**config.mk**
```make
export PLATFORM = ihp-sg13g2
export DESIGN_NAME = fifo_pop_ctrl
export DESIGN_NICKNAME = d
export VERILOG_FILES = /design/src/rtl/fifo_pop_ctrl.sv
export SDC_FILE = /design/constraint.sdc
export NUM_CORES = 1
export LEC_CHECK = 0
export BUFFER_PORTS_ARGS = -buffer_cell sg13g2_buf_4
export CAP_MARGIN = 20
export CORE_MARGIN = 18
export CORE_UTILIZATION = 52
export CTS_CLUSTER_SIZE = 8
export DETAILED_ROUTE_END_ITERATION = 8
export PLACE_DENSITY_LB_ADDON = 0.15
export SYNTH_ARGS = -nofsm -noshare
export SYNTH_HDL_FRONTEND = slang
export SYNTH_SLANG_ARGS = --single-unit
```
**constraint.sdc**
```tcl
create_clock -name clk -period 1.04 [get_ports clk]
set_input_delay 0.208 -clock clk [delete_from_list [all_inputs] [get_ports clk]]
set_output_delay 0.208 -clock clk [all_outputs]
set_load 0.02 [all_outputs]
```
**src/rtl/fifo_pop_ctrl.sv**
```systemverilog
// fifo_pop_ctrl: FIFO read-side controller. It tracks read latency, captures returned words into a skid buffer, and drives a valid/pause stream.
// Defining FIFO_POP_ERR_CNT_EN adds the err_count (saturating) and underrun (sticky) outputs.
module fifo_pop_ctrl #(
  parameter int DATA_WIDTH = 6,
  parameter int RD_LATENCY = 2,
  parameter int SKID_DEPTH = 4
) (
  input  logic                  clk,
  input  logic                  reset_L,
  input  logic                  Fifo_Empty,
  input  logic                  Almost_Empty,
  input  logic [DATA_WIDTH-1:0] Fifo_Data_out,
  input  logic                  Error_Fifo,
  input  logic                  Pausa_in,
  output logic                  pop,
  output logic                  valid_out,
  output logic [DATA_WIDTH-1:0] data_out,
  output logic [1:0]            state,
  output logic [7:0]            rd_count
`ifdef FIFO_POP_ERR_CNT_EN
  ,
  output logic [7:0]            err_count,
  output logic                  underrun
`endif
);

  localparam int PTR_W = (SKID_DEPTH > 1) ? $clog2(SKID_DEPTH) : 1;
  localparam int CNT_W = $clog2(SKID_DEPTH + 1);
  localparam int CRD_W = $clog2(SKID_DEPTH + RD_LATENCY + 2);
  localparam logic [PTR_W-1:0] PTR_ONE   = PTR_W'(1);
  localparam logic [CNT_W-1:0] CNT_ONE   = CNT_W'(1);
  localparam logic [CNT_W-1:0] CNT_ZERO  = CNT_W'(0);
  localparam logic [CRD_W-1:0] CRD_ONE   = CRD_W'(1);
  localparam logic [CRD_W-1:0] CRD_LIMIT = CRD_W'(SKID_DEPTH);

  typedef enum logic [1:0] {
    ST_IDLE   = 2'd0,
    ST_READ   = 2'd1,
    ST_PAUSED = 2'd2,
    ST_STALL  = 2'd3
  } state_e;

  state_e                state_r;
  logic                  pop_r;
  logic [RD_LATENCY-1:0] pipe_r;
  logic [DATA_WIDTH-1:0] skid_r [SKID_DEPTH];
  logic [PTR_W-1:0]      wr_ptr_r;
  logic [PTR_W-1:0]      rd_ptr_r;
  logic [CNT_W-1:0]      cnt_r;
  logic                  valid_r;
  logic [DATA_WIDTH-1:0] data_r;
  logic [7:0]            rd_count_r;

  logic [CRD_W-1:0]      credit_s;
  logic                  stall_s;
  logic                  capture_s;
  logic                  xfer_s;
  logic [RD_LATENCY-1:0] pipe_shift_s;
  logic [PTR_W-1:0]      rd_ptr_nxt_s;
  logic [CNT_W-1:0]      cnt_nxt_s;
  logic [DATA_WIDTH-1:0] data_nxt_s;

  function automatic logic [CRD_W-1:0] ones_count(input logic [RD_LATENCY-1:0] v);
    logic [CRD_W-1:0] n;
    n = CRD_W'(0);
    for (int i = 0; i < RD_LATENCY; i++) begin
      n = n + CRD_W'(v[i]);
    end
    return n;
  endfunction

  if (RD_LATENCY > 1) begin : g_pipe_wide
    assign pipe_shift_s = {pipe_r[RD_LATENCY-2:0], pop_r};
  end else begin : g_pipe_one
    assign pipe_shift_s = pop_r;
  end

  // Credit, capture/transfer strobes and next pointer/count/head values.
  always_comb begin
    credit_s  = CRD_W'(cnt_r) + ones_count(pipe_r);
    stall_s   = ((credit_s + CRD_ONE) > CRD_LIMIT);
    capture_s = pipe_r[RD_LATENCY-1];
    xfer_s    = valid_r & ~Pausa_in;
    if (xfer_s) begin
      rd_ptr_nxt_s = rd_ptr_r + PTR_ONE;
    end else begin
      rd_ptr_nxt_s = rd_ptr_r;
    end
    case ({capture_s, xfer_s})
      2'b10:   cnt_nxt_s = cnt_r + CNT_ONE;
      2'b01:   cnt_nxt_s = cnt_r - CNT_ONE;
      default: cnt_nxt_s = cnt_r;
    endcase
    // A word landing in an otherwise empty buffer becomes the head directly.
    if (capture_s && (wr_ptr_r == rd_ptr_nxt_s)) begin
      data_nxt_s = Fifo_Data_out;
    end else begin
      data_nxt_s = skid_r[rd_ptr_nxt_s];
    end
  end

  // State and pop: pause beats credit, credit beats empty; pop is held off one cycle on the last word.
  always_ff @(posedge clk or negedge reset_L) begin
    if (!reset_L) begin
      state_r <= ST_IDLE;
      pop_r   <= 1'b0;
    end else if (Pausa_in) begin
      state_r <= ST_PAUSED;
      pop_r   <= 1'b0;
    end else if (stall_s) begin
      state_r <= ST_STALL;
      pop_r   <= 1'b0;
    end else if (Fifo_Empty) begin
      state_r <= ST_IDLE;
      pop_r   <= 1'b0;
    end else begin
      state_r <= ST_READ;
      pop_r   <= ~(Almost_Empty & pop_r);
    end
  end

  // Read-latency pipe, skid buffer, registered head and delivered-word counter.
  always_ff @(posedge clk or negedge reset_L) begin
    if (!reset_L) begin
      pipe_r     <= '0;
      wr_ptr_r   <= '0;
      rd_ptr_r   <= '0;
      cnt_r      <= '0;
      valid_r    <= 1'b0;
      data_r     <= '0;
      rd_count_r <= 8'd0;
      for (int i = 0; i < SKID_DEPTH; i++) begin
        skid_r[i] <= '0;
      end
    end else begin
      pipe_r   <= pipe_shift_s;
      rd_ptr_r <= rd_ptr_nxt_s;
      cnt_r    <= cnt_nxt_s;
      valid_r  <= (cnt_nxt_s != CNT_ZERO);
      data_r   <= data_nxt_s;
      if (capture_s) begin
        skid_r[wr_ptr_r] <= Fifo_Data_out;
        wr_ptr_r         <= wr_ptr_r + PTR_ONE;
      end
      if (xfer_s) begin
        rd_count_r <= rd_count_r + 8'd1;
      end
    end
  end

  assign pop       = pop_r;
  assign valid_out = valid_r;
  assign data_out  = data_r;
  assign state     = state_r;
  assign rd_count  = rd_count_r;

`ifdef FIFO_POP_ERR_CNT_EN
  logic [7:0] err_count_r;
  logic       underrun_r;

  // Saturating error-strobe counter and sticky pop-while-empty flag.
  always_ff @(posedge clk or negedge reset_L) begin
    if (!reset_L) begin
      err_count_r <= 8'd0;
      underrun_r  <= 1'b0;
    end else begin
      if (Error_Fifo && (err_count_r != 8'd255)) begin
        err_count_r <= err_count_r + 8'd1;
      end
      if (pop_r && Fifo_Empty) begin
        underrun_r <= 1'b1;
      end
    end
  end

  assign err_count = err_count_r;
  assign underrun  = underrun_r;
`else
  logic unused_error_fifo_s;
  assign unused_error_fifo_s = Error_Fifo;
`endif

endmodule
```
**ihp-sg13g2_excerpts/config.mk**
```make
# Some lines of ihp-sg13g2/config.mk
# A value set with ?= is a default, which the design's own settings replace.
export DONT_USE_CELLS += \
sg13g2_lgcp_1 \
sg13g2_sighold \
sg13g2_slgcp_1 \
sg13g2_dfrbp_2
export CORE_MARGIN ?= 17.5
export PLACE_DENSITY ?= 0.65
export MIN_ROUTING_LAYER    ?= Metal2
export MAX_ROUTING_LAYER    ?= Metal5
```
**ihp-sg13g2_excerpts/tech.lef**
```lef
# Some lines of ihp-sg13g2/lef/sg13g2_tech.lef
LAYER Metal2
  TYPE ROUTING ;
  DIRECTION VERTICAL ;
  PITCH 0.48 ;
  WIDTH 0.20 ;
END Metal2
LAYER Metal3
  TYPE ROUTING ;
  DIRECTION HORIZONTAL ;
  PITCH 0.42 ;
  WIDTH 0.20 ;
END Metal3
LAYER Metal4
  TYPE ROUTING ;
  DIRECTION VERTICAL ;
  PITCH 0.48 ;
  WIDTH 0.20 ;
END Metal4
LAYER Metal5
  TYPE ROUTING ;
  DIRECTION HORIZONTAL ;
  PITCH 0.42 ;
  WIDTH 0.20 ;
END Metal5
# Some lines of ihp-sg13g2/lef/sg13g2_stdcell.lef
SITE CoreSite
  CLASS CORE ;
  SIZE 0.48 BY 3.78 ;
END CoreSite
```
**ihp-sg13g2_excerpts/setRC.tcl**
```tcl
# Some lines of ihp-sg13g2/setRC.tcl
# kohm/um and pF/um, for estimates until the routed wires are extracted.
set_layer_rc -layer Metal2 -resistance 2.53519E-03 -capacitance 1.69121E-04
set_layer_rc -layer Metal3 -resistance 1.54329E-03 -capacitance 1.82832E-04
set_layer_rc -layer Metal4 -resistance 6.31424E-04 -capacitance 1.66454E-04
set_layer_rc -layer Metal5 -resistance 6.84051E-04 -capacitance 8.57431E-05
set_wire_rc -signal -resistance 2.07259E-03 -capacitance 1.73072E-04
set_wire_rc -clock -resistance 2.48603E-03 -capacitance 1.44812E-04
```
**ihp-sg13g2_excerpts/cells.lib**
```liberty
/* An excerpt, not the whole library; the values are those that the flow read. Cells: for some kinds
   of gate, the type with the most instances after synthesis (run 1). Some cells of the worst setup
   path after layout (run 1) are included. Delay tables are given for some arcs of that path, cut to
   the rows and columns near its slews and loads. Of an arc's conditions, only those that set its
   delay on the path are kept. The other tables are samples, cut to their first index points.
   Everything else is left out. */
/* ihp-sg13g2/lib/sg13g2_stdcell_typ_1p20V_25C.lib */
library (sg13g2_stdcell_typ_1p20V_25C) {
  delay_model : table_lookup;
  capacitive_load_unit (1,pf);
  leakage_power_unit : "1pW";
  time_unit : "1ns";
  voltage_unit : "1V";
  nom_temperature : 25;
  nom_voltage : 1.2;
  operating_conditions (sg13g2_stdcell_typ_1p20V_25C) {
    process : 1;
    temperature : 25;
    voltage : 1.2;
  }
  lu_table_template (TIMING_DELAY_7x7ds1) {
    variable_1 : input_net_transition;
    variable_2 : total_output_net_capacitance;
  }
  power_lut_template (passive_POWER_7x1ds1) {
    variable_1 : input_transition_time;
  }
  cell (sg13g2_a21oi_2) {
    area : 14.5152;
    pin (Y) {
      direction : "output";
      function : "!((A1*A2)+B1)";
      max_capacitance : 0.6;
      timing () {
        related_pin : "A1";
        timing_sense : negative_unate;
        timing_type : combinational;
        cell_rise (TIMING_DELAY_7x7ds1) {
          index_1 ("0.0186, 0.0966");
          index_2 ("0.001, 0.0468, 0.078");
          values ( \
            "0.0426892, 0.17852, 0.269002", \
            "0.0672979, 0.210893, 0.301835" \
          );
        }
      }
    }
    pin (A1) {
      direction : "input";
      capacitance : 0.00581304;
      rise_capacitance : 0.00575811;
      fall_capacitance : 0.00586796;
    }
    pin (A2) {
      direction : "input";
      capacitance : 0.00608028;
      rise_capacitance : 0.00617136;
      fall_capacitance : 0.0059892;
    }
    pin (B1) {
      direction : "input";
      capacitance : 0.00564011;
      rise_capacitance : 0.00578165;
      fall_capacitance : 0.00549856;
    }
  }
  cell (sg13g2_a22oi_1) {
    area : 10.8486;
    cell_leakage_power : 138.865;
    pin (Y) {
      direction : "output";
      function : "!((A1*A2)+(B1*B2))";
      max_capacitance : 0.3;
      timing () {
        related_pin : "A2";
        timing_sense : negative_unate;
        timing_type : combinational;
        when : "(A1 * B1)";
        cell_fall (TIMING_DELAY_7x7ds1) {
          index_1 ("0.0186, 0.0966");
          index_2 ("0.001, 0.0234");
          values ( \
            "0.0483823, 0.143352", \
            "0.0785711, 0.180684" \
          );
        }
      }
    }
    pin (A1) {
      direction : "input";
      capacitance : 0.00310361;
      rise_capacitance : 0.00308057;
      fall_capacitance : 0.00312665;
    }
    pin (A2) {
      direction : "input";
      capacitance : 0.00309569;
      rise_capacitance : 0.00314706;
      fall_capacitance : 0.00304433;
    }
    pin (B1) {
      direction : "input";
      capacitance : 0.00303787;
      rise_capacitance : 0.00317505;
      fall_capacitance : 0.0029007;
    }
    pin (B2) {
      direction : "input";
      capacitance : 0.00301539;
      rise_capacitance : 0.00307879;
      fall_capacitance : 0.002952;
    }
  }
  cell (sg13g2_buf_2) {
    area : 9.072;
    pin (X) {
      direction : "output";
      function : "A";
      max_capacitance : 0.6;
      timing () {
        related_pin : "A";
        timing_sense : positive_unate;
        timing_type : combinational;
        cell_rise (TIMING_DELAY_7x7ds1) {
          index_1 ("0.0186, 0.0966, 0.174");
          index_2 ("0.001, 0.0468, 0.078");
          values ( \
            "0.0560683, 0.126202, 0.169967", \
            "0.0935084, 0.164723, 0.20844", \
            "0.117733, 0.190429, 0.234213" \
          );
        }
      }
    }
    pin (A) {
      direction : "input";
      capacitance : 0.00261926;
      rise_capacitance : 0.002663;
      fall_capacitance : 0.00257552;
    }
  }
  cell (sg13g2_dfrbpq_1) {
    area : 48.9888;
    cell_leakage_power : 510.516;
    pin (Q) {
      direction : "output";
      function : "IQ";
      max_capacitance : 0.3;
    }
    pin (CLK) {
      direction : "input";
      capacitance : 0.00276968;
      rise_capacitance : 0.00296935;
      fall_capacitance : 0.00253673;
      internal_power () {
        rise_power (passive_POWER_7x1ds1) {
          index_1 ("0.0186, 0.0966, 0.174");
          values ( \
            "0.0110468, 0.0106605, 0.0106869" \
          );
        }
      }
    }
    pin (D) {
      direction : "input";
      capacitance : 0.00141962;
      rise_capacitance : 0.00140953;
      fall_capacitance : 0.00142972;
    }
    pin (RESET_B) {
      direction : "input";
      capacitance : 0.00508666;
      rise_capacitance : 0.00509659;
      fall_capacitance : 0.00507838;
    }
    ff (IQ,IQN) {
      clear : "RESET_B'";
      clocked_on : "CLK";
      next_state : "D";
    }
  }
  cell (sg13g2_dfrbpq_2) {
    area : 50.8032;
    pin (Q) {
      direction : "output";
      function : "IQ";
      max_capacitance : 0.6;
      timing () {
        related_pin : "CLK";
        timing_sense : non_unate;
        timing_type : rising_edge;
        cell_rise (TIMING_DELAY_7x7ds1) {
          index_1 ("0.0186, 0.0966, 0.174");
          index_2 ("0.001, 0.0468, 0.078");
          values ( \
            "0.167479, 0.239245, 0.282804", \
            "0.205028, 0.276785, 0.320311", \
            "0.230715, 0.302456, 0.345941" \
          );
        }
      }
    }
    pin (CLK) {
      direction : "input";
      capacitance : 0.00277906;
      rise_capacitance : 0.00297907;
      fall_capacitance : 0.00254571;
    }
    pin (D) {
      direction : "input";
      capacitance : 0.00142328;
      rise_capacitance : 0.00141333;
      fall_capacitance : 0.00143324;
    }
    pin (RESET_B) {
      direction : "input";
      capacitance : 0.00513072;
      rise_capacitance : 0.00514108;
      fall_capacitance : 0.00512209;
    }
    ff (IQ,IQN) {
      clear : "RESET_B'";
      clocked_on : "CLK";
      next_state : "D";
    }
  }
  cell (sg13g2_inv_8) {
    area : 18.144;
    pin (Y) {
      direction : "output";
      function : "!(A)";
      max_capacitance : 2.4;
      timing () {
        related_pin : "A";
        timing_sense : negative_unate;
        timing_type : combinational;
        cell_fall (TIMING_DELAY_7x7ds1) {
          index_1 ("0.0186, 0.0966");
          index_2 ("0.001, 0.1872");
          values ( \
            "0.0159371, 0.0723144", \
            "0.0310848, 0.117886" \
          );
        }
      }
    }
    pin (A) {
      direction : "input";
      capacitance : 0.0224507;
      rise_capacitance : 0.0228521;
      fall_capacitance : 0.0220493;
    }
  }
  cell (sg13g2_mux2_1) {
    area : 18.144;
    cell_leakage_power : 246.339;
    pin (X) {
      direction : "output";
      function : "(!S*A0)+(S*A1)";
      max_capacitance : 0.3;
    }
    pin (A0) {
      direction : "input";
      capacitance : 0.00278055;
      rise_capacitance : 0.00282301;
      fall_capacitance : 0.00273808;
    }
    pin (A1) {
      direction : "input";
      capacitance : 0.00288461;
      rise_capacitance : 0.0029269;
      fall_capacitance : 0.00284232;
    }
    pin (S) {
      direction : "input";
      capacitance : 0.00505031;
      rise_capacitance : 0.00509659;
      fall_capacitance : 0.00500403;
    }
  }
  cell (sg13g2_nand3b_1) {
    area : 12.7008;
    pin (Y) {
      direction : "output";
      function : "!(!A_N*B*C)";
      max_capacitance : 0.3;
      timing () {
        related_pin : "B";
        timing_sense : negative_unate;
        timing_type : combinational;
        cell_fall (TIMING_DELAY_7x7ds1) {
          index_1 ("0.0186, 0.0966, 0.174");
          index_2 ("0.001, 0.0234");
          values ( \
            "0.0562315, 0.19242", \
            "0.0810279, 0.225939", \
            "0.0980159, 0.25704" \
          );
        }
      }
    }
    pin (A_N) {
      direction : "input";
      capacitance : 0.00222256;
      rise_capacitance : 0.00225252;
      fall_capacitance : 0.00219259;
    }
    pin (B) {
      direction : "input";
      capacitance : 0.00297309;
      rise_capacitance : 0.00307879;
      fall_capacitance : 0.00286738;
    }
    pin (C) {
      direction : "input";
      capacitance : 0.00298984;
      rise_capacitance : 0.00311115;
      fall_capacitance : 0.00286853;
    }
  }
  cell (sg13g2_xor2_1) {
    area : 14.5152;
    pin (X) {
      direction : "output";
      function : "(A^B)";
      max_capacitance : 0.3;
      timing () {
        related_pin : "A";
        timing_sense : non_unate;
        timing_type : combinational;
        cell_rise (TIMING_DELAY_7x7ds1) {
          index_1 ("0.0186, 0.0966");
          index_2 ("0.001, 0.0234");
          values ( \
            "0.0587262, 0.190667", \
            "0.0873396, 0.223767" \
          );
        }
      }
    }
    pin (A) {
      direction : "input";
      capacitance : 0.00574527;
      rise_capacitance : 0.00581365;
      fall_capacitance : 0.00567688;
    }
    pin (B) {
      direction : "input";
      capacitance : 0.00513561;
      rise_capacitance : 0.00521677;
      fall_capacitance : 0.00505445;
    }
  }
}
```
-- Yosys cells after proc, flatten, opt, wreduce, memory -nomap -nowiden
Cells that the tools add are included.
- bits of input ports: 12
- flip-flop bits (word level): 51
- muxes and demuxes: 15
- reduce and logical (&&, ||, !) cells: 3
- order comparisons: 4
- add/sub/neg operators: 8
- bitwise operators: 6
- eq/ne operators: 3
- operators with widths (cell ; number):
    bitwise mux 24 bit ; 1
    2-to-1 mux 6 bit ; 4
    binary-select mux 6 bit (select 2 bit) ; 1
    demux 6 bit (select 2 bit) ; 1
    adder 8 x 1 -> 8 bit (second input constant) ; 1
    adder 3 x 1 -> 3 bit (second input constant) ; 2
    >= comparator 3 bit (second input constant) ; 2
    2-to-1 mux 2 bit ; 3
    NOT 2 -> 3 bit ; 2
    case mux 3 bit (2 select lines) ; 1
    adder 2 x 1 -> 2 bit (second input constant) ; 2
    2-to-1 mux 1 bit ; 4
    adder 3 x 2 -> 3 bit ; 1
    > comparator 3 bit (second input constant) ; 1
    less-than comparator 3 x 1 -> 1 bit (second input constant) ; 1
    nonzero test 3 bit ; 1
    subtractor 3 x 1 -> 3 bit (second input constant) ; 1
    adder 1 x 1 -> 2 bit ; 1
    bitwise AND 1 bit ; 2
    equality test 2 x 1 -> 1 bit (second input constant) ; 1
    equality test 2 bit ; 1
    equality test 2 bit (second input constant) ; 1
    logical AND 1 bit ; 2
    NOT 1 bit ; 2

-- Longest topological paths before layout
Gate-level depths: netlist (run 1).
- word-level depth: 8
- depth in mapped cells: 7
- gate-level depth less buffers: 6

-- Least setup slack after synthesis (run 1)
No wires, ideal clock.
- path type: register to register
- from: register valid_r (netlist: valid_out)
- to: register rd_count_r[7] (netlist: rd_count[7])
- clock period less this slack: 1.160 ns
- cell stages (with the launch flop): 7
- data required time: 0.916 ns
- path slack: -0.120 ns
- data arrival time: 1.035 ns
- setup time: 0.124 ns
- cell sequence: dfrbpq_1 nor2b_1 buf_4 and3_2 and4_1 nand3_1 xnor2_1
- word-level cells in the longest chain between the ends: 1
- ends and longest elaborated chain (element ; line ; RTL):
    start: declaration ; 50 ; logic valid_r;
    start signal: assignment ; 139 ; valid_r <= (cnt_nxt_s != CNT_ZERO);
    bitwise AND 1 bit ; 83 ; xfer_s = valid_r & ~Pausa_in;
    end signal: assignment ; 146 ; rd_count_r <= rd_count_r + 8'd1;
    end: declaration ; 52 ; logic [7:0] rd_count_r;
Every way passes these cells.
A chain may end at the register's enable or synchronous reset.

-- Final worst setup path (run 1)
- from: register rd_ptr_r[0]
- to: register data_r[0] (netlist: data_out[0])
- word-level cells in the longest chain between the ends: 7
- elaborated cells between the ends (all ways): 9
- those cells by class: add/sub (1); eq/ne (1); mux (5); bitwise (1); reduce/logical (1)
- ends and longest elaborated chain (element ; line ; RTL):
    start: declaration ; 48 ; logic [PTR_W-1:0] rd_ptr_r;
    start signal: assignment ; 137 ; rd_ptr_r <= rd_ptr_nxt_s;
    adder 2 x 1 -> 2 bit (*) ; 85 ; rd_ptr_nxt_s = rd_ptr_r + PTR_ONE;
    2-to-1 mux 2 bit (*) ; 84 ; if (xfer_s) begin
    net rd_ptr_nxt_s[1] ; 59 ; logic [PTR_W-1:0] rd_ptr_nxt_s;
    NOT 2 -> 3 bit (implied by the code) ; 98 ; data_nxt_s = skid_r[rd_ptr_nxt_s];
    binary-select mux 6 bit (select 2 bit) ; 98 ;
    2-to-1 mux 6 bit (implied by the code) (2 in series) ; 98 ;
    2-to-1 mux 6 bit (*) ; 95 ; if (capture_s && (wr_ptr_r == rd_ptr_nxt_s)) begin
    net data_nxt_s[0] ; 61 ; logic [DATA_WIDTH-1:0] data_nxt_s;
    end signal: assignment ; 140 ; data_r <= data_nxt_s;
    end: declaration ; 51 ; logic [DATA_WIDTH-1:0] data_r;
The timed path passes the listed nets; every way through them passes the cells marked *. The select of a mux whose other input is x is not followed.

-- Use of the excerpt's cells after synthesis (run 1)
- instances and area (cell type ; number ; total area (um^2)):
    dfrbpq_1 ; 51 ; 2498.4
    mux2_1 ; 36 ; 653.2
    a22oi_1 ; 26 ; 282.1
    xor2_1 ; 4 ; 58.1
    nand3b_1 ; 1 ; 12.7
    buf_2 ; 1 ; 9.1
    other types (22) ; 123 ; 1161.2
    total ; 242 ; 4674.7

-- Worst setup path after layout (run 1), arc by arc
With extracted wires. A load is pins plus wire; the timer also models wire resistance, so a delay can differ from the table's value at that load.
- path type: register to register
- launch clock arrival: 0.2344 ns
- arc by arc (cell type ; timing arc ; transitions ; wire delay to the input (ns) ; slew at the input (ns) ; fanout ; output load (pF) ; arc delay (ns) ; arrival at the output (ns)):
    dfrbpq_2 ; CLK->Q ; rise->rise ; 0.0000 ; 0.0497 ; 3 ; 0.0167 ; 0.2070 ; 0.4414
    buf_1 ; A->X ; rise->rise ; 0.0002 ; 0.0468 ; 1 ; 0.0038 ; 0.0701 ; 0.5116
    nand3b_1 ; B->Y ; rise->fall ; 0.0000 ; 0.0264 ; 1 ; 0.0080 ; 0.1013 ; 0.6130
    xor2_1 ; A->X ; fall->rise ; 0.0001 ; 0.0905 ; 2 ; 0.0087 ; 0.1320 ; 0.7450
    buf_2 ; A->X ; rise->rise ; 0.0001 ; 0.0996 ; 1 ; 0.0262 ; 0.1335 ; 0.8786
    inv_8 ; A->Y ; rise->fall ; 0.0003 ; 0.0646 ; 7 ; 0.0501 ; 0.0439 ; 0.9228
    a21oi_2 ; A1->Y ; fall->rise ; 0.0011 ; 0.0323 ; 1 ; 0.0045 ; 0.0574 ; 0.9813
    a22oi_1 ; A2->Y ; rise->fall ; 0.0000 ; 0.0655 ; 1 ; 0.0035 ; 0.0774 ; 1.0588
    a21o_1 ; A1->X ; fall->fall ; 0.0000 ; 0.0608 ; 1 ; 0.0135 ; 0.1437 ; 1.2025
- data arrival time: 1.2028 ns
- data required time: 1.1516 ns
- path slack: -0.0512 ns

==> results of run 1 <==
-- through the flow --
step / worst slack (ns) / std cells / instance area [um2] / hold WS (ns)
after floorplan: -0.0716 / 242 / 4680 / 0.214
after CTS: -0.0288 / 315 / 5550 / 0.144
after detailed placement: -0.113 / 300 / 5370 / 0.222
final: -0.0512 / 317 / 5630 / 0.155
after global placement: -0.105 / 300 / 5370 / 0.219
after global routing: -0.112 / 317 / 5630 / 0.133
-- worst max-delay path: cells and delay by family, from the launching register on --
kind / cells / cell delay, ns
flops: 1 / 0.21
buf+inv: 3 / 0.24
xor+xnor: 1 / 0.13
compound gates: 3 / 0.28
simple gates: 1 / 0.10
-- layout make-up --
type	instances	area (um2)	share of cell area, %
timing repair buffer	73	840	14.9
sequential	51	2500	44.4
multi-input combinational	169	2060	36.6
clock inverter	5	27.2	0.483
clock buffer	9	131	2.32
inverter	10	67.1	1.19
-- sequential cells by signal (all words and copies together), names as in the netlist --
signal	flops
state	2
rd_count	8
data_out	6
rd_ptr_r	2
skid_r	24
pipe_r	2
wr_ptr_r	2
valid_out	1
pop	1
cnt_r	3
-- timing repair --
| item | 4_1_cts | 5_1_grt |
|---|---|---|
| setup endpoints to repair | 12 | 10 |
| setup buffers | 1 | 2 |
| resized for setup | 6 | 12 |
| pin swaps | 17 | 14 |
-- layer usage --
metal   part of all wire, %  GRT usage [%]  up-vias
Metal4                  1.3              0        0
Metal1                    -              -     1052
Metal5                    0              0        -
Metal3                   44           10.7       32
Metal2                   54           17.6      882
-- cells in the final DEF (no fill, tap or decap) --
| cell type | instances |
|---|---|
| or2_2 | 1 |
| buf_8 | 4 |
| and2_2 | 1 |
| nor3_1 | 2 |
| inv_8 | 1 |
| nor3_2 | 2 |
| xor2_1 | 4 |
| buf_4 | 39 |
| mux2_1 | 36 |
| nand2b_2 | 2 |
| inv_1 | 14 |
| nand3b_1 | 1 |
| nand2b_1 | 2 |
| nand2_1 | 19 |
| and3_1 | 1 |
| buf_1 | 24 |
| xnor2_1 | 13 |
| o21ai_1 | 15 |
| and4_1 | 1 |
| and3_2 | 1 |
| a21oi_2 | 5 |
| nor2b_1 | 3 |
| dfrbpq_1 | 49 |
| dfrbpq_2 | 2 |
| a21oi_1 | 11 |
| a21o_1 | 7 |
| nor2_1 | 4 |
| a22oi_1 | 26 |
| nor2b_2 | 2 |
| nand3_1 | 10 |
| buf_2 | 15 |
-- worst max-delay path by stage --
| stage | start | to | slack [ns] | cells past startpoint |
|---|---|---|---|---|
| global placement | Pausa_in | data_out[0]$_DFF_PN0_ | -0.11 | 6 |
| global route | rd_ptr_r[0]$_DFF_PN0_ | data_out[4]$_DFF_PN0_ | -0.11 | 8 |
| CTS | rd_ptr_r[0]$_DFF_PN0_ | data_out[0]$_DFF_PN0_ | -0.03 | 6 |
| floorplan | valid_out$_DFF_PN0_ | rd_count[7]$_DFFE_PN0P_ | -0.07 | 6 |
| finish | rd_ptr_r[0]$_DFF_PN0_ | data_out[0]$_DFF_PN0_ | -0.05 | 8 |
| detailed placement | Pausa_in | data_out[0]$_DFF_PN0_ | -0.11 | 6 |
-- power breakdown --
part           total (mW)  internal, mW  switching (mW)
clock network       0.766         0.334           0.433
registers            4.39          3.92           0.469
logic                3.41          1.80            1.60
total                8.56          6.06            2.50
-- synthesized netlist by cell type --
cell type / number
a21oi_1: 16
mux2_1: 36
xnor2_1: 13
a21o_1: 7
a22oi_1: 26
inv_2: 1
nand3b_1: 1
xor2_1: 4
nand2b_2: 1
nand2_1: 19
and3_2: 1
and3_1: 1
nor2b_2: 1
or2_1: 1
buf_1: 9
buf_4: 2
nand2b_1: 3
nor2_1: 4
nor2b_1: 4
and4_1: 1
dfrbpq_1: 51
nand3_1: 10
o21ai_1: 15
and2_2: 1
nor3_1: 3
buf_2: 1
nor3_2: 1
inv_1: 9
-- logic make-up (layout without fill, tap and decap cells) --
group	count (synthesis)	in the layout	share of synthesized area, %
multiplexers	36	36	14.0
AO/OA/AOI/OAI	64	64	14.0
AND/OR/NAND/NOR	52	52	9.94
flip-flops	51	51	53.4
XOR/XNOR	17	17	5.28
buffers and inverters	22	97	3.42
==> results.sh, run 1 <==
export IMPL_status="complete, but fails checks"
export IMPL_violations="negative setup slack"
export IMPL_crit_type="flip-flop to flip-flop"
export IMPL_wl_per_cell_um=26.0
export IMPL_remaining_drc_errors=0
export IMPL_rrSetupSlack_ns=-0.05
export IMPL_wl_metal3_mm=3.66
export IMPL_vias_per_cell=6.20
export IMPL_grt_overflow=0
export IMPL_postSynthCellCount=242
export IMPL_hold_depth=3
export IMPL_design_core_area_mm2=0.00858
export IMPL_cts_sinks=51
export IMPL_drv_fanout=0
export IMPL_htreeDepth=3
export IMPL_wl_metal4_um=111
export IMPL_vias=1966
export IMPL_ant_nets=0
export IMPL_fin_ws_ns=-0.0512
export IMPL_r2r_start="rd_ptr_r[0]$_DFF_PN0_"
export IMPL_hpwl_mm=6.20
export IMPL_post_route_period_util_pct=105
export IMPL_worst_pin_slew_ns=0.197
export IMPL_hold_violations=0
export IMPL_clock_skew_ns=0.00516
export IMPL_final_core_util_pct=65.6
export IMPL_drive_above_1_share_pct=23.7
export IMPL_holdBufCountCts=0
export IMPL_portBuffers=28
export IMPL_critPathLaunchType="flip-flop"
export IMPL_end_kind="flip-flop"
export IMPL_synth_cell_types=28
export IMPL_synth_largest_area_cell="dfrbpq_1"
export IMPL_initial_core_util_pct=54.5
export IMPL_die_w_um=131
export IMPL_grt_pass1_vias=2025
export IMPL_synthTopCellsByArea="dfrbpq_1, mux2_1, a22oi_1, xnor2_1, a21oi_1"
export IMPL_crit_chain="buf_1 > nand3b_1 > xor2_1 > buf_2 > inv_8 > a21oi_2 > a22oi_1 > a21o_1"
export IMPL_clk_latency_ns=0.24
export IMPL_min_from="Fifo_Data_out[4]"
export IMPL_ys_seq_elements=51
export IMPL_final_setup_tns_ns=-0.202
export IMPL_cts_max_path_buffers=2
export IMPL_wl_metal2_mm=4.46
export IMPL_nFillCells=427
export IMPL_netlist_area_leader_share_pct=53.4
export IMPL_grt_max_degree=9
export IMPL_clock_fmax_mhz=916
export IMPL_synth_warnings=1
export IMPL_crit_slowest_cell="dfrbpq_2"
export IMPL_gp_congestion=0.479
export IMPL_rows=24
export IMPL_finalWirelength_mm=8.23
export IMPL_hold_path_end="skid_r[16]$_DFFE_PN0P_"
export IMPL_antenna_cells=0
export IMPL_fin_total_pwr_mw=8.56
export IMPL_syn_avg_cell_area_um2=19.3
export IMPL_die_area_mm2=0.0171
export IMPL_critPathMaxFanout=7
export IMPL_power_density_mw_per_mm2=1520
export IMPL_syn_to_final_growth_pct=20.4
export IMPL_tritoncts="done"
export IMPL_r2r_end="data_out[0]$_DFF_PN0_"
export IMPL_max_stage_delay_ns=0.21
export IMPL_grt_pass1_wl_mm=13.1
export IMPL_leakage_nw=221
export IMPL_antenna_found_initial=0
export IMPL_path_clk_slew_ns=0.05
export IMPL_relSlewSlack_pct=92.1
export IMPL_required_ns=1.15
export IMPL_rsz0062_at_grt="true"
export IMPL_netlist_area_mm2=0.00468
export IMPL_r2r_cells=8
export IMPL_seq_area_frac_synth_pct=53.4
export IMPL_synth_nets=254
export IMPL_root_buffer="buf_4"
export IMPL_setup_violations=6
export IMPL_ioPinCount=30
export IMPL_layout_nets=326
export IMPL_worst_endpoint_arrival_ns=1.20
export IMPL_period_minus_slack_ns=1.09
export IMPL_hold_class="primary input to flip-flop"
export IMPL_slew_viol_final=0
export IMPL_maxCapViolCount=0
export IMPL_drtPass1Iterations=4
export IMPL_cts_buffers_inserted=9
export IMPL_first_iter_violations=180
export IMPL_taps=0
export IMPL_grt_use_total_pct=6.87
export IMPL_dieHeight_um=131
export IMPL_ir_drop_mv=17.6
Power figures use the tool's default switching activity.
==> run 2: changes to the inputs <==
- REMOVE_ABC_BUFFERS: not set -> 1
==> run 2 against run 1 <==
Against the previous run: the run still ends with negative setup slack unresolved; clock power fell by 1%; sequential power rose by 0.9%; first-iteration DRC count fell by 7.8%; flip-flop and latch count did not move; clock skew barely moved; design area fell by 0.97%; critical path depth fell by 1; final cell count fell by 0.32%; highest routed layer unchanged; register-to-register slack barely moved; fmax rose by 0.28%; global-route usage fell by 0.15 points.
==> results.sh, run 2 (synthesis results as in run 1) <==
export IMPL_crit_slowest_cell="dfrbpq_2"
export IMPL_root_buffer="buf_4"
export IMPL_htreeDepth=3
export IMPL_worst_pin_slew_ns=0.227
export IMPL_fin_ws_ns=-0.0482
export IMPL_hold_depth=3
export IMPL_gp_congestion=0.455
export IMPL_r2r_start="valid_out$_DFF_PN0_"
export IMPL_cts_sinks=51
export IMPL_ir_drop_mv=16.5
export IMPL_die_area_mm2=0.0171
export IMPL_rsz0062_at_grt="true"
export IMPL_grt_overflow=0
export IMPL_final_core_util_pct=65.0
export IMPL_ant_nets=0
export IMPL_die_w_um=131
export IMPL_required_ns=1.16
export IMPL_drtPass1Iterations=4
export IMPL_end_kind="flip-flop"
export IMPL_period_minus_slack_ns=1.09
export IMPL_hold_path_end="skid_r[16]$_DFFE_PN0P_"
export IMPL_crit_type="flip-flop to flip-flop"
export IMPL_hold_class="primary input to flip-flop"
export IMPL_antenna_found_initial=0
export IMPL_drive_above_1_share_pct=21.2
export IMPL_crit_family="compound AO/OA/AOI/OAI gates"
export IMPL_rrSetupSlack_ns=-0.05
export IMPL_first_iter_violations=166
export IMPL_r2r_end="data_out[1]$_DFF_PN0_"
export IMPL_initial_core_util_pct=54.5
export IMPL_syn_to_final_growth_pct=19.2
export IMPL_power_density_mw_per_mm2=1510
export IMPL_remaining_drc_errors=0
export IMPL_grt_use_total_pct=6.72
export IMPL_fin_total_pwr_mw=8.42
export IMPL_critPathMaxFanout=6
export IMPL_clock_skew_ns=0.00485
export IMPL_clock_fmax_mhz=919
export IMPL_path_clk_slew_ns=0.05
export IMPL_post_route_period_util_pct=105
export IMPL_grt_pass1_vias=2032
export IMPL_grt_pass1_wl_mm=12.8
export IMPL_final_common_cell="dfrbpq_1"
export IMPL_finalWirelength_mm=7.98
export IMPL_r2r_cells=7
export IMPL_worst_path_buf_inv=2
export IMPL_violations="negative setup slack"
export IMPL_regMostFlops="skid_r"
export IMPL_cts_max_path_buffers=2
export IMPL_drv_fanout=0
export IMPL_largest_reg_flops=24
export IMPL_antenna_cells=0
export IMPL_relSlewSlack_pct=90.9
export IMPL_cts_buffers_inserted=9
export IMPL_max_stage_delay_ns=0.20
export IMPL_ioPinCount=30
export IMPL_setup_violations=7
export IMPL_holdBufCountCts=0
export IMPL_rows=24
export IMPL_maxCapViolCount=0
export IMPL_path_depth=7
export IMPL_vias_per_cell=6.21
export IMPL_hold_violations=0
export IMPL_slew_viol_final=0
export IMPL_min_from="Fifo_Data_out[4]"
export IMPL_final_cell_mix="dfrbpq_1, buf_4, mux2_1, buf_1, a22oi_1"
export IMPL_portBuffers=28
export IMPL_status="complete, but fails checks"
export IMPL_critPathLaunchType="flip-flop"
export IMPL_tritoncts="done"
export IMPL_leakage_nw=225
export IMPL_hpwl_mm=6.28
export IMPL_dieHeight_um=131
export IMPL_layout_nets=325
export IMPL_worst_endpoint_arrival_ns=1.21
export IMPL_wl_per_cell_um=25.2
export IMPL_crit_chain="buf_8 > nand3b_1 > xor2_1 > buf_2 > a21oi_1 > a22oi_1 > a21o_1"
export IMPL_grt_max_degree=9
export IMPL_vias=1963
export IMPL_taps=0
export IMPL_clk_latency_ns=0.23
export IMPL_design_core_area_mm2=0.00858
==> run 2: cell types whose count changed in the layout (fill, tap and decap cells not counted), sizes merged <==
cell and delta:
buf -1
==> run 2: timing repair <==
| action | CTS | global route |
|---|---|---|
| pin swaps | 0 | 5 |
| setup buffers | 1 | 1 |
| resized for setup | 3 | 9 |
| setup endpoints to repair | 9 | 10 |
==> run 2: power breakdown <==
group          internal [mW]  switching, mW  total [mW]
Sequential              3.93          0.504        4.43
Combinational           1.75           1.48        3.23
Clock                  0.333          0.424       0.757
Total                   6.01           2.40        8.42
==> run 2: area by class of cell <==
type,instances,area [um2]
fill,428,3000
clock buffer,9,131
inverter,10,56.2
sequential,51,2500
multi-input combinational,169,2040
timing repair buffer,72,815
clock inverter,5,27.2
==> run 2: stage by stage <==
stage	hold slack [ns]	TNS [ns]	instance area, um2	worst slack (ns)	cells
6_report	0.158	-0.274	5580	-0.0482	316
5_1_grt	0.148	-0.816	5580	-0.125	316
4_1_cts	0.151	-0.214	5510	-0.0419	315
3_5_place_dp	0.236	-1.08	5340	-0.137	300
3_3_place_gp	0.229	-0.532	5340	-0.0725	300
2_1_floorplan	0.214	-5.22	4570	-0.488	230
==> run 2: per-layer routing <==
| layer | up-vias | global-route usage (%) | wire length, um |
|---|---|---|---|
| Metal3 | 38 | 10.4 | 3540 |
| Metal4 | 0 | 0 | 141 |
| Metal5 | - | 0 | 0 |
| Metal1 | 1054 | - | - |
| Metal2 | 871 | 17.3 | 4300 |
==> run 2: worst max-delay path by stage <==
stage                             start                 endpoint  slack [ns]
floorplan           valid_out$_DFF_PN0_  rd_count[7]$_DFFE_PN0P_       -0.49
global placement               Pausa_in    data_out[1]$_DFF_PN0_       -0.07
detailed placement             Pausa_in    data_out[4]$_DFF_PN0_       -0.14
CTS                 valid_out$_DFF_PN0_    data_out[5]$_DFF_PN0_       -0.04
global route        valid_out$_DFF_PN0_    data_out[3]$_DFF_PN0_       -0.12
finish              valid_out$_DFF_PN0_    data_out[1]$_DFF_PN0_       -0.05
==> run 2: worst reg2reg max path: cells and delay by family (launching register included) <==
| kind | cells | stage delay (ns) |
|---|---|---|
| compound gates | 3 | 0.27 |
| buf+inv | 2 | 0.22 |
| flops | 1 | 0.20 |
| xor+xnor | 1 | 0.15 |
| simple gates | 1 | 0.12 |
==> run 3: changes to the inputs <==
- clock period: 1.04 -> 0.88 ns (I/O delays scaled with it)
==> run 3 against run 2 <==
Against the previous run: the flow still finishes with violations (negative setup slack); first-iteration DRC count decreased by 22%; flip-flop and latch count unchanged; wire length is 4.4% higher; die area unchanged; critical endpoint is now data_out[0]$_DFF_PN0_; largest cell class unchanged.
==> results.sh, run 3 (synthesis results as in run 1) <==
export IMPL_status="complete, but fails checks"
export IMPL_violations="negative setup slack"
export IMPL_worst_endpoint_arrival_ns=1.21
export IMPL_finalWirelength_mm=8.33
export IMPL_final_area_mm2=0.00572
export IMPL_end_kind="flip-flop"
export IMPL_ir_drop_mv=15.0
export IMPL_grt_use_total_pct=6.84
export IMPL_crit_type="flip-flop to flip-flop"
export IMPL_initial_core_util_pct=54.5
export IMPL_final_common_cell="dfrbpq_1"
export IMPL_holdBufCountCts=0
export IMPL_design_core_area_mm2=0.00858
export IMPL_period_minus_slack_ns=1.10
export IMPL_required_ns=1.00
export IMPL_worst_hold_slack_ns=0.125
export IMPL_power_density_mw_per_mm2=1770
export IMPL_taps=0
export IMPL_rsz0062_at_grt="true"
export IMPL_place_area_mm2=0.00542
export IMPL_remaining_drc_errors=0
export IMPL_place_inst=301
export IMPL_final_cell_mix="dfrbpq_1, buf_4, mux2_1, a22oi_1, buf_1"
export IMPL_root_buffer="buf_4"
export IMPL_first_iter_violations=130
export IMPL_critPathMaxFanout=6
export IMPL_wl_per_cell_um=26.0
export IMPL_vias=1985
export IMPL_cts_buffers_inserted=9
export IMPL_gp_congestion=0.458
export IMPL_vias_per_cell=6.20
export IMPL_ant_nets=0
export IMPL_htreeDepth=3
export IMPL_leakage_nw=219
export IMPL_critPathLaunchType="flip-flop"
export IMPL_slew_viol_final=0
export IMPL_relSlewSlack_pct=91.1
export IMPL_fin_cells=320
export IMPL_fin_total_pwr_mw=10.1
export IMPL_die_w_um=131
export IMPL_drtPass1Iterations=4
export IMPL_syn_to_final_growth_pct=22.4
export IMPL_regMostFlops="skid_r"
export IMPL_clock_skew_ns=0.00563
export IMPL_antenna_found_initial=0
export IMPL_cts_sinks=51
export IMPL_fin_ws_ns=-0.217
export IMPL_cts_max_path_buffers=2
export IMPL_hpwl_mm=6.42
export IMPL_portBuffers=28
export IMPL_hold_class="primary input to flip-flop"
export IMPL_worst_pin_slew_ns=0.223
export IMPL_drive_above_1_share_pct=24.7
export IMPL_maxCapViolCount=0
export IMPL_rows=24
export IMPL_clk_latency_ns=0.24
export IMPL_grt_pass1_wl_mm=13.0
export IMPL_tritoncts="done"
export IMPL_path_clk_slew_ns=0.05
export IMPL_grt_max_degree=9
export IMPL_layout_nets=329
export IMPL_post_route_period_util_pct=125
export IMPL_die_area_mm2=0.0171
export IMPL_drv_fanout=0
export IMPL_largest_reg_flops=24
export IMPL_grt_overflow=0
export IMPL_antenna_cells=0
export IMPL_clock_fmax_mhz=912
export IMPL_setup_violations=12
export IMPL_grt_pass1_vias=2073
export IMPL_ioPinCount=30
export IMPL_hold_violations=0
export IMPL_dieHeight_um=131
## run 3: cell count changes in the layout (fill, tap and decap cells not counted), moves of 2 or more
cell	change
nand2_1	-3
nand2_2	+3
dfrbpq_2	-2
buf_1	-7
buf_4	-3
dfrbpq_1	+2
buf_8	+7
buf_2	+7
## run 3: path summary, 6_finish.rpt
| kind | to | cells past startpoint | startpoint | slack (ns) |
|---|---|---|---|---|
| setup / recovery | data_out[0]$_DFF_PN0_ | 7 | valid_out$_DFF_PN0_ | -0.22 |
| hold / removal | skid_r[17]$_DFFE_PN0P_ | 3 | Fifo_Data_out[5] | 0.12 |
| setup reg to reg | data_out[0]$_DFF_PN0_ | 7 | valid_out$_DFF_PN0_ | -0.22 |
| hold reg to reg | pipe_r[0]$_DFF_PN0_ | 0 | pop$_DFF_PN0_ | 0.24 |
| max in group asynchronous | skid_r[1]$_DFFE_PN0P_ | 2 | reset_L | 0.42 |
| min in group asynchronous | skid_r[2]$_DFFE_PN0P_ | 1 | reset_L | 0.16 |
## run 3: report_power, final
part | internal, mW | switching, mW
clock | 0.394 | 0.499
combinational | 2.19 | 1.87
sequential | 4.63 | 0.556
## run 3: final cells by class
class | instances | area [um2]
Sequential cell | 51 | 2500
Fill cell | 422 | 2860
Timing Repair Buffer | 76 | 949
Inverter | 10 | 56.2
Multi-Input combinational cell | 169 | 2060
Clock inverter | 5 | 27.2
Clock buffer | 9 | 131
## run 3: what timing repair did
action | 4_1_cts | 5_1_grt
endpoints found under the setup margin | 19 | 19
pin swaps | 11 | 7
setup buffers | 7 | 4
endpoints found under the hold margin | 0 | 0
gates cloned | 0 | 0
resized for setup | 13 | 9
## run 3: metal layers
layer	track usage (%)	vias to the layer above	wire length, um
Metal1	-	1057	-
Metal2	17.1	910	4390
Metal3	11.0	18	3850
Metal4	0	0	85
Metal5	0	-	0
## run 3: metrics by stage
stage	setup WS [ns]	setup TNS (ns)	util, %
6_report	-0.217	-1.59	66.7
5_1_grt	-0.285	-2.57	66.7
4_1_cts	-0.200	-1.70	66.0
3_5_place_dp	-0.318	-3.04	63.1
3_3_place_gp	-0.236	-2.24	63.1
2_1_floorplan	-0.648	-10.77	-
## run 3: worst max-delay path: stages, from the launching register on
cell and delay [ns]:
dfrbpq_1 0.19, buf_2 0.09, nand3b_1 0.13, xor2_1 0.14, buf_2 0.14, a21oi_1 0.08, a22oi_1 0.09, a21o_1 0.12
